--- config.mk ---
export PLATFORM = asap7
export DESIGN_NAME = sdi_source_scheduler
export DESIGN_NICKNAME = d
export VERILOG_FILES = /design/src/rtl/sdi_source_scheduler_pkg.sv /design/src/rtl/sdi_source_scheduler_colorbar.sv /design/src/rtl/sdi_source_scheduler.sv
export SDC_FILE = /design/constraint.sdc
export NUM_CORES = 1
export LEC_CHECK = 0
export ABC_AREA = 1
export BUFFER_PORTS_ARGS = -buffer_cell BUFx2_ASAP7_75t_R
export CAP_MARGIN = 15
export CORE_MARGIN = 0.75
export CORE_UTILIZATION = 30
export CORNER = TC
export CTS_BUF_LIST = BUFx4_ASAP7_75t_R
export DETAILED_ROUTE_END_ITERATION = 10
export PLACE_DENSITY = 0.55
export SETUP_SLACK_MARGIN = 15.0
export SLEW_MARGIN = 10
export SYNTH_ARGS = -nofsm -noshare
export SYNTH_HDL_FRONTEND = slang
export SYNTH_HIERARCHICAL = 1
export SYNTH_MINIMUM_KEEP_SIZE = 0
export SYNTH_SLANG_ARGS = --single-unit
export TNS_END_PERCENT = 20
--- constraint.sdc ---
# times in ps, capacitances in fF
create_clock -name i_CLK_74m25 -period 500 [get_ports i_CLK_74m25]
set_input_delay 50 -clock i_CLK_74m25 [delete_from_list [all_inputs] [get_ports i_CLK_74m25]]
set_output_delay 50 -clock i_CLK_74m25 [all_outputs]
set_load 1 [all_outputs]
--- src/rtl/sdi_source_scheduler_pkg.sv ---
// Shared constants for the HD-SDI source scheduler: FSM encoding, blanking levels
// and the 75% BT.709 10-bit colour-bar table.
package sdi_pkg;

   localparam logic [1:0] ST_IDLE = 2'd0;
   localparam logic [1:0] ST_ARM  = 2'd1;
   localparam logic [1:0] ST_RUN  = 2'd2;
   localparam logic [1:0] ST_STOP = 2'd3;

   localparam logic [9:0] BLANK_Y = 10'h040;
   localparam logic [9:0] BLANK_C = 10'h200;

   typedef struct packed {
      logic [9:0] y;
      logic [9:0] cb;
      logic [9:0] cr;
   } bar_t;

   function automatic bar_t bar_lookup(input logic [2:0] idx);
      bar_t b;
      case (idx)
         3'd0:    b = '{y: 10'd721, cb: 10'd512, cr: 10'd512};
         3'd1:    b = '{y: 10'd674, cb: 10'd176, cr: 10'd543};
         3'd2:    b = '{y: 10'd581, cb: 10'd589, cr: 10'd176};
         3'd3:    b = '{y: 10'd534, cb: 10'd253, cr: 10'd207};
         3'd4:    b = '{y: 10'd251, cb: 10'd771, cr: 10'd817};
         3'd5:    b = '{y: 10'd204, cb: 10'd435, cr: 10'd848};
         3'd6:    b = '{y: 10'd111, cb: 10'd848, cr: 10'd481};
         default: b = '{y: 10'd64,  cb: 10'd512, cr: 10'd512};
      endcase
      return b;
   endfunction

endpackage

--- src/rtl/sdi_source_scheduler_colorbar.sv ---
// 8-bar pattern source: pixel counter restarted by each active run, plus table lookup.
module sdi_colorbar_gen
   import sdi_pkg::*;
#(
   parameter int H_ACTIVE  = 1920,
   parameter int BAR_WIDTH = 240
) (
   input  logic       clk_i,
   input  logic       rst_i,
   input  logic       i_DATA_RQ,
   output logic [9:0] Y_o,
   output logic [9:0] C_o
);

   localparam int X_W = $clog2(H_ACTIVE + 1);
   localparam logic [X_W-1:0] X_ONE = X_W'(1);

   logic [X_W-1:0] x_q, x_d;
   logic [2:0]     idx;
   int             idx_int;
   bar_t           bar;

   always_comb begin
      x_d     = i_DATA_RQ ? x_q + X_ONE : '0;
      idx_int = int'(x_q) / BAR_WIDTH;
      idx     = (idx_int > 7) ? 3'd7 : 3'(idx_int);
      bar     = bar_lookup(idx);
      Y_o     = bar.y;
      // 4:2:2 interleave: even pixels carry Cb, odd pixels Cr
      C_o     = x_q[0] ? bar.cr : bar.cb;
   end

   always_ff @(posedge clk_i or posedge rst_i) begin
      if (rst_i) x_q <= '0;
      else       x_q <= x_d;
   end

endmodule

--- src/rtl/sdi_source_scheduler.sv ---
// Drives the 1080p30 SDI generator: run/stop FSM, per-frame live/bars source choice,
// underflow black-fill and forced fallback to bars after repeated underflow.
module sdi_source_scheduler
   import sdi_pkg::*;
#(
   parameter int H_ACTIVE    = 1920,
   parameter int BAR_WIDTH   = 240,
   parameter int UF_LIMIT    = 3,
   parameter int ARM_TIMEOUT = 2500000
) (
   input  logic       i_CLK_74m25,
   input  logic       i_RST,
   input  logic       i_START,
   input  logic       i_SRC_SEL,
   input  logic       i_CLR,
   input  logic       i_DATA_RQ,
   input  logic       i_VSYNC,
   input  logic       i_fifo_empty,
   input  logic [9:0] i_fifo_Y,
   input  logic [9:0] i_fifo_C,
   output logic       o_fifo_rd,
   output logic       GEN_EN_o,
   output logic [9:0] Y_o,
   output logic [9:0] C_o,
   output logic       SRC_ACTIVE_o,
   output logic       UNDERFLOW_o,
   output logic       ERR_o,
   output logic [1:0] STATE_o
);

   localparam logic [21:0] ARM_LAST = 22'(ARM_TIMEOUT - 1);
   localparam logic [1:0]  UF_LIM   = 2'(UF_LIMIT);

   logic [1:0]  state_q, state_d;
   logic [21:0] arm_cnt_q, arm_cnt_d;
   logic [1:0]  uf_cnt_q, uf_cnt_d, uf_next;
   logic        vsync_q;
   logic        src_q, src_d, force_q, force_d, fuf_q, fuf_d;
   logic        ufl_q, ufl_d, err_q, err_d;
   logic        frame_start, frame_end, live, uf_now;
   logic [9:0]  bar_y, bar_c;

   sdi_colorbar_gen #(.H_ACTIVE(H_ACTIVE), .BAR_WIDTH(BAR_WIDTH)) u_bars (
      .clk_i     (i_CLK_74m25),
      .rst_i     (i_RST),
      .i_DATA_RQ (i_DATA_RQ),
      .Y_o       (bar_y),
      .C_o       (bar_c)
   );

   assign frame_start = vsync_q & ~i_VSYNC;
   assign frame_end   = ~vsync_q & i_VSYNC;
   // live data only flows while the generator is actually running a frame
   assign live        = src_q & (state_q == ST_RUN || state_q == ST_STOP);
   assign uf_now      = i_DATA_RQ & live & i_fifo_empty;

   assign o_fifo_rd    = i_DATA_RQ & live & ~i_fifo_empty;
   assign GEN_EN_o     = (state_q != ST_IDLE);
   assign SRC_ACTIVE_o = src_q;
   assign UNDERFLOW_o  = ufl_q;
   assign ERR_o        = err_q;
   assign STATE_o      = state_q;

   always_comb begin
      Y_o = BLANK_Y;
      C_o = BLANK_C;
      if (i_DATA_RQ && state_q != ST_IDLE) begin
         if (live) begin
            if (!i_fifo_empty) begin
               Y_o = i_fifo_Y;
               C_o = i_fifo_C;
            end
         end else begin
            Y_o = bar_y;
            C_o = bar_c;
         end
      end
   end

   always_comb begin
      state_d   = state_q;
      arm_cnt_d = arm_cnt_q;
      err_d     = err_q & ~i_CLR;
      ufl_d     = (ufl_q & ~i_CLR) | uf_now;
      force_d   = force_q & ~i_CLR;
      uf_cnt_d  = i_CLR ? 2'd0 : uf_cnt_q;
      uf_next   = uf_cnt_q;
      src_d     = frame_start ? (i_SRC_SEL & ~force_q) : src_q;
      fuf_d     = (frame_start ? 1'b0 : fuf_q) | uf_now;

      case (state_q)
         ST_IDLE: if (i_START) begin
            state_d   = ST_ARM;
            arm_cnt_d = '0;
         end
         ST_ARM: begin
            arm_cnt_d = arm_cnt_q + 22'd1;
            if (!i_START)                  state_d = ST_IDLE;
            else if (frame_start)          state_d = ST_RUN;
            else if (arm_cnt_q == ARM_LAST) begin
               state_d = ST_IDLE;
               err_d   = 1'b1;
            end
         end
         ST_RUN:  if (!i_START) state_d = ST_STOP;
         default: begin
            if (frame_end)    state_d = ST_IDLE;
            else if (i_START) state_d = ST_RUN;
         end
      endcase

      // a frame-end verdict overrides a same-cycle clear
      if (frame_end && live) begin
         if (fuf_q) uf_next = (uf_cnt_q == 2'd3) ? 2'd3 : uf_cnt_q + 2'd1;
         else       uf_next = 2'd0;
         uf_cnt_d = uf_next;
         if (uf_next >= UF_LIM) force_d = 1'b1;
      end
   end

   always_ff @(posedge i_CLK_74m25 or posedge i_RST) begin
      if (i_RST) begin
         state_q   <= ST_IDLE;
         arm_cnt_q <= '0;
         uf_cnt_q  <= '0;
         vsync_q   <= 1'b0;
         src_q     <= 1'b0;
         force_q   <= 1'b0;
         fuf_q     <= 1'b0;
         ufl_q     <= 1'b0;
         err_q     <= 1'b0;
      end else begin
         state_q   <= state_d;
         arm_cnt_q <= arm_cnt_d;
         uf_cnt_q  <= uf_cnt_d;
         vsync_q   <= i_VSYNC;
         src_q     <= src_d;
         force_q   <= force_d;
         fuf_q     <= fuf_d;
         ufl_q     <= ufl_d;
         err_q     <= err_d;
      end
   end

endmodule

==> results of run 1 <==
-- layout make-up --
class	instances	area (sq um)	share of cell area, %
Multi-Input combinational cell	310	32.7	49.4
Sequential cell	43	16.3	24.6
Timing Repair Buffer	92	7.71	11.7
Inverter	76	3.67	5.55
Tap cell	98	2.86	4.32
Tie cell	44	1.92	2.91
Clock buffer	5	0.510	0.771
Clock inverter	3	0.481	0.727
-- stage by stage --
step	hold WS, ps	worst slack, ps	util [%]	cell area, sq um
2_1_floorplan	39.6	18.4	-	56.1
3_3_place_gp	58.0	14.2	34.9	61.8
3_5_place_dp	58.5	4.71	34.9	61.8
4_1_cts	3.95	-8.89	37.2	66.0
5_1_grt	1.98	-34.0	37.3	66.2
6_report	6.14	-11.8	37.3	66.2
-- synth_stat cells (all sizes together) (2+ instances only) --
cell and number:
INV 76, NAND2 58, NOR2 56, AO21 47, DFFASRHQN 43, OAI21 26, BUF 21, AND3 19
OA211 19, AOI21 18, AND2 17, NAND3 11, AO32 10, OA21 7, NOR3 4, OR3 4
AOI22 3, OAI22 3, OR2 2, TIEHI 2, XOR2 2
-- final timing paths --
| kind | end | cells after the start | start | slack (ps) |
|---|---|---|---|---|
| setup reg to reg | u_bars/x_q[8] | 9 | u_bars/x_q[0] | 169 |
| hold reg to reg | uf_cnt_q[1] | 1 | uf_cnt_q[1] | 59 |
| min in group asynchronous | u_bars/x_q[10] | 2 | i_RST | 12 |
| max in group asynchronous | arm_cnt_q[6] | 3 | i_RST | 444 |
| hold / removal | vsync_q | 2 | i_VSYNC | 6 |
| setup / recovery | C_o[9] | 18 | u_bars/x_q[7] | -12 |
-- critical path: cells and delay by family (launching register included) --
| family | cells | cell delay, ps |
|---|---|---|
| simple gates | 6 | 105 |
| xor+xnor | 1 | 33 |
| buf+inv | 7 | 131 |
| compound gates | 4 | 68 |
| flops | 1 | 62 |
-- what timing repair did --
item,4_1_cts,5_1_grt
setup endpoints to repair,17,17
hold endpoints to repair,1,0
pin swaps,18,9
gates resized for setup,17,5
setup buffers,26,1
hold buffers,1,0
-- registers in the layout (all words and copies together), names as in the netlist --
signal and cells:
arm_cnt_q 22, u_bars/x_q 11, STATE_o 2, uf_cnt_q 2, ERR_o 1, SRC_ACTIVE_o 1
UNDERFLOW_o 1, force_q 1, fuf_q 1, vsync_q 1
-- report_power, final --
part           leakage [nW]  internal [mW]  switching (mW)
clock                 0.918         0.0215          0.0391
combinational          49.2         0.0554          0.0820
sequential             6.28         0.0742          0.0135
-- logic make-up (layout without fill, tap and decap cells) --
kind of cell / Yosys count / in the layout / share of synthesized area [%]
flip-flops: 43 / 43 / 30.0
buffers and inverters: 97 / 176 / 10.2
XOR/XNOR: 3 / 3 / 0.887
other: 3 / 44 / 0.242
AO/OA/AOI/OAI: 134 / 134 / 26.7
AND/OR/NAND/NOR: 173 / 173 / 31.9
-- metal layers --
layer / share of wire, % / vias to the layer above / global-route usage [%]
M1: - / 1674 / -
M3: 49 / 185 / 12.6
M4: 6.8 / 16 / 1.60
M2: 43 / 2266 / 15.2
M6: 0 / 0 / 0
M5: 1.9 / 0 / 1.71
M7: 0 / - / 0
==> impl_metrics.py, run 1 <==
metrics = {
    "status": {
        "outcome": "finished with violations",
        "violations": "setup timing",
    },
    "finish": {
        "n_fill_cell": 888,
        "mostFrequentLayoutCells": "INVx1 (62), NAND2x1 (48), BUFx2 (47), AO21x1 (46), NOR2x1 (45)",
        "area_delta_synth_final_pct": 21.9,
        "layout_commonest_cell": "INVx1",
        "final_cells": 671,
        "final_net_count": 600,
        "drive_gt1_share_pct": 33.0,
        "antennaDiodeCount": 0,
    },
    "floorplan": {
        "coreArea_sq_um": 177,
        "start_util_pct": 30.6,
        "die_w_um": 14.9,
        "design.die.area_sq_um": 223,
        "io_pins": 55,
        "num_rows": 49,
        "die_height_um": 14.9,
    },
    "setup_path": {
        "required_ps": 450,
        "worstPathMaxFanout": 7,
        "cpPeakStageDelay_ps": 62,
        "crit_type": "reg -> out",
        "end_kind": "primary output",
        "crit_chain": "BUFx6f -> BUFx6f -> NOR3x2 -> AOI21x1 -> INVx2 -> BUFx6f -> XOR2x2 -> OAI21x1 -> NAND2x1 -> OAI21x1 -> BUFx6f -> AOI21x1 -> NAND2x1 -> INVx1 -> NOR2x1 -> AND2x2 -> OR3x1 -> BUFx3",
        "crit_slowest_cell": "DFFASRHQNx1",
        "crit_path_start_kind": "flip-flop",
        "cp_common_cell": "BUFx6f",
        "cp.arrival_ps": 462,
    },
    "detailed_routing": {
        "wl_m2_um": 480,
        "drc": 0,
        "dr.first_iter.drc_count": 69,
        "ant_nets": 0,
        "totalWireLength_um": 1130,
        "via_count": 4141,
        "drt_pass1_iterations": 4,
        "via_per_inst": 6.17,
        "dr_wl_m4_um": 76,
        "wl_per_cell_um": 1.68,
        "m3RoutedLength_um": 547,
    },
    "clock_network": {
        "cts_tree": "built",
        "root_buffer": "BUFx4",
        "worstSkewPairLatency_ps": 60,
        "htreeDepth": 2,
        "cts_made_buffers": 5,
        "clkTransAtPathRegs_ps": 30,
        "cts_buffer_depth": 2,
        "numClockSinks": 43,
    },
    "sta": {
        "rsz0062_at_grt": "true",
        "setup_viol": 10,
        "hold_viol_final": 0,
        "fmax_mhz": 1950,
        "maxSlewViolCount": 0,
        "fin_worst_skew_ps": 4.34,
        "tightestPinTransition_ps": 133,
        "finalSetupTns_ps": -42.5,
        "period_share_pct": 102,
        "relSlewSlack_pct": 58.4,
        "min_period_ps": 512,
        "setup_slack_ps": -11.8,
    },
    "synthesis": {
        "syn_avg_cell_area_sq_um": 0.120,
        "synth_top_area_share_pct": 30.0,
        "synth_top_flop_cell": "DFFASRHQNx1",
        "yosysWarnings": 33,
        "yosysTopAreaCell": "DFFASRHQNx1",
        "synth.distinct_cells": 40,
        "syn_inst": 453,
        "synth.ff_latch_count": 43,
        "synthesis.area_sq_um": 54.3,
        "ys_async_sr_fraction_pct": 100,
        "seq_area_frac_synth_pct": 30.0,
        "synth_area_leaders": "DFFASRHQNx1 (30%), NAND2x1 (8.1%), NOR2x1 (7.7%)",
    },
    "placement": {
        "gp_congestion": 0.535,
        "place_inst": 635,
        "portBuffers": 54,
        "dpl.hpwl_um": 855,
    },
    "global_routing": {
        "grt_pass1_vias": 3935,
        "grt_pass1_wl_um": 1890,
        "grt_usage_pct": 6.38,
        "overflow": 0,
        "grt_max_degree": 33,
    },
    "pwr": {
        "p_leak_nw": 56.4,
        "power.total_mw": 0.286,
        "vdd.ir_drop.worst_uv": 1770,
        "p_per_area_nw_per_um2": 4320,
    },
    "flow_run": {
        "maxCapViolations": 0,
    },
    "min_path": {
        "hold_class": "in -> reg",
    },
}
Power figures use the tool's default switching activity.
==> run 2: changes to the inputs <==
Settings changed: GPL_TIMING_DRIVEN set to 0.
==> run 2 against run 1 <==
- the run still ends with setup timing unresolved
- wire length about the same
- non-clock buffer count increased by 10
- sequential share of layout area decreased by 0.40 points
- global-route usage about the same
- fmax decreased by 1.7%
- sequential power decreased by 4.8%
- clock skew increased by 0.64 ps
- critical path type unchanged
- largest cell class unchanged
==> impl_metrics.py, run 2 (synthesis gave the netlist of run 1 again) <==
metrics = {
    "floorplan": {
        "io_pins": 55,
        "start_util_pct": 30.6,
        "die_height_um": 14.9,
        "num_rows": 49,
        "coreArea_sq_um": 177,
        "die_w_um": 14.9,
        "design.die.area_sq_um": 223,
    },
    "min_path": {
        "hold_depth": 2,
        "worstHoldStart": "i_VSYNC",
        "hold_class": "in -> reg",
        "min_to": "vsync_q",
    },
    "placement": {
        "post-place-ws_ps": -37.8,
        "place_area_sq_um": 63.1,
        "gp_congestion": 0.556,
        "portBuffers": 54,
        "dpl.hpwl_um": 888,
    },
    "setup_path": {
        "r2r-start": "u_bars/x_q[0]",
        "end_kind": "primary output",
        "cpPeakStageDelay_ps": 82,
        "worstPathMaxFanout": 5,
        "crit_path_start_kind": "flip-flop",
        "crit_type": "reg -> out",
        "reg2regPathDepth": 10,
        "reg2reg_slack_ps": 185,
        "reg2reg_to": "u_bars/x_q[8]",
        "cp.arrival_ps": 470,
        "required_ps": 450,
        "crit_chain": "INVx2 -> AO31x2 -> NOR2x2 -> BUFx6f -> NAND2x2 -> XOR2x2 -> OAI21x1 -> NAND2x1 -> OAI21x1 -> NAND2x1 -> AOI21x1 -> NOR2x1 -> AND2x2 -> OR3x1 -> BUFx3",
        "crit_slowest_cell": "DFFASRHQNx1",
    },
    "global_routing": {
        "grt_pass1_vias": 4047,
        "grt_usage_pct": 6.37,
        "overflow": 0,
        "grt_max_degree": 16,
        "grt_pass1_wl_um": 1900,
    },
    "sta": {
        "rsz0062_at_grt": "true",
        "fmax_mhz": 1920,
        "hold_viol_final": 0,
        "whs_ps": 6.13,
        "min_period_ps": 520,
        "tightestPinTransition_ps": 107,
        "maxSlewViolCount": 0,
        "setup_slack_ps": -20.5,
        "period_share_pct": 104,
        "relSlewSlack_pct": 66.4,
        "setup_viol": 12,
        "fin_worst_skew_ps": 4.98,
    },
    "finish": {
        "stdcell_area_sq_um": 67.3,
        "final_net_count": 611,
        "area_delta_synth_final_pct": 23.9,
        "fin_util_pct": 38.0,
        "n_fill_cell": 879,
        "drive_gt1_share_pct": 33.6,
        "mostFrequentLayoutCells": "INVx1 (64), BUFx2 (52), NAND2x1 (49), AO21x1 (46), NOR2x1 (45)",
        "largest_reg_flops": 22,
        "antennaDiodeCount": 0,
        "reg_top3": "arm_cnt_q: 22 flops, u_bars/x_q: 11 flops",
        "largest_register": "arm_cnt_q",
        "layout_commonest_cell": "INVx1",
    },
    "pwr": {
        "vdd.ir_drop.worst_uv": 1320,
        "power.total_mw": 0.302,
        "p_per_area_nw_per_um2": 4490,
        "p_leak_nw": 57.5,
    },
    "clock_network": {
        "numClockSinks": 43,
        "cts_buffer_depth": 2,
        "worstSkewPairLatency_ps": 60,
        "cts_made_buffers": 5,
        "clkTransAtPathRegs_ps": 30,
        "htreeDepth": 2,
        "root_buffer": "BUFx4",
        "cts_tree": "built",
    },
    "flow_run": {
        "maxCapViolations": 0,
    },
    "status": {
        "violations": "setup timing",
        "outcome": "finished with violations",
    },
    "detailed_routing": {
        "drt_pass1_iterations": 4,
        "drc": 0,
        "via_per_inst": 6.18,
        "m3RoutedLength_um": 558,
        "totalWireLength_um": 1130,
        "dr_wl_m4_um": 76,
        "wl_m2_um": 472,
        "ant_nets": 0,
        "dr.first_iter.drc_count": 81,
        "via_count": 4215,
        "wl_per_cell_um": 1.65,
    },
}
-- run 2: changes by cell type in the layout (fill, tap and decap cells not counted), sizes merged --
cell,change
BUF,+10
OAI21,+1
-- run 2: final cells by class --
cell class / instances / area, sq um / area share (%)
Timing Repair Buffer: 81 / 6.66 / 9.91
Buffer: 21 / 2.08 / 3.10
Tap cell: 98 / 2.86 / 4.25
Tie cell: 44 / 1.92 / 2.86
Clock buffer: 5 / 0.510 / 0.759
Clock inverter: 3 / 0.481 / 0.715
Multi-Input combinational cell: 311 / 32.8 / 48.7
Inverter: 76 / 3.67 / 5.46
Sequential cell: 43 / 16.3 / 24.2
-- run 2: metrics by stage --
step                      cells  setup TNS (ps)
after floorplan             494               0
after global placement      646            -250
after detailed placement    648            -280
after CTS                   680            -179
after global routing        682            -373
final                       682            -139
-- run 2: how the worst max path moves through the flow --
stage                        startpoint      to  cells past startpoint
after global placement    u_bars/x_q[9]  C_o[9]                     15
after floorplan           u_bars/x_q[8]  C_o[9]                     15
final                     u_bars/x_q[9]  C_o[9]                     15
after CTS                 u_bars/x_q[9]  C_o[9]                     15
after detailed placement  u_bars/x_q[9]  C_o[9]                     15
after global routing      u_bars/x_q[9]  C_o[9]                     15
-- run 2: critical path, delay by kind of cell, from the launching register on --
family	cells	cell delay [ps]
AND/OR/NAND/NOR	7	127
XOR/XNOR	1	29
flip-flops	1	82
AO/OA/AOI/OAI	4	105
buffers and inverters	3	67
-- run 2: repair_timing --
item                       CTS  global route
cloned                       1             0
setup buffers               22             2
pin swaps                   23             8
hold buffers                 1             0
gates resized for setup     27             2
hold endpoints to repair     1             0
setup endpoints to repair   18            17
-- run 2: per-layer routing --
layer | GRT usage (%) | up-vias | share of wire [%]
M1 | - | 1698 | -
M2 | 14.8 | 2338 | 42
M3 | 13.0 | 164 | 50
M4 | 1.53 | 15 | 6.7
M5 | 1.49 | 0 | 1.7
M6 | 0 | 0 | 0
M7 | 0 | - | 0
-- run 2: report_power, final --
part	switching, mW	total (mW)	internal [mW]	leakage (nW)
clock network	0.0384	0.0599	0.0215	0.918
logic	0.0898	0.158	0.0684	50.3
registers	0.00931	0.0835	0.0742	6.28
total	0.138	0.302	0.164	57.5
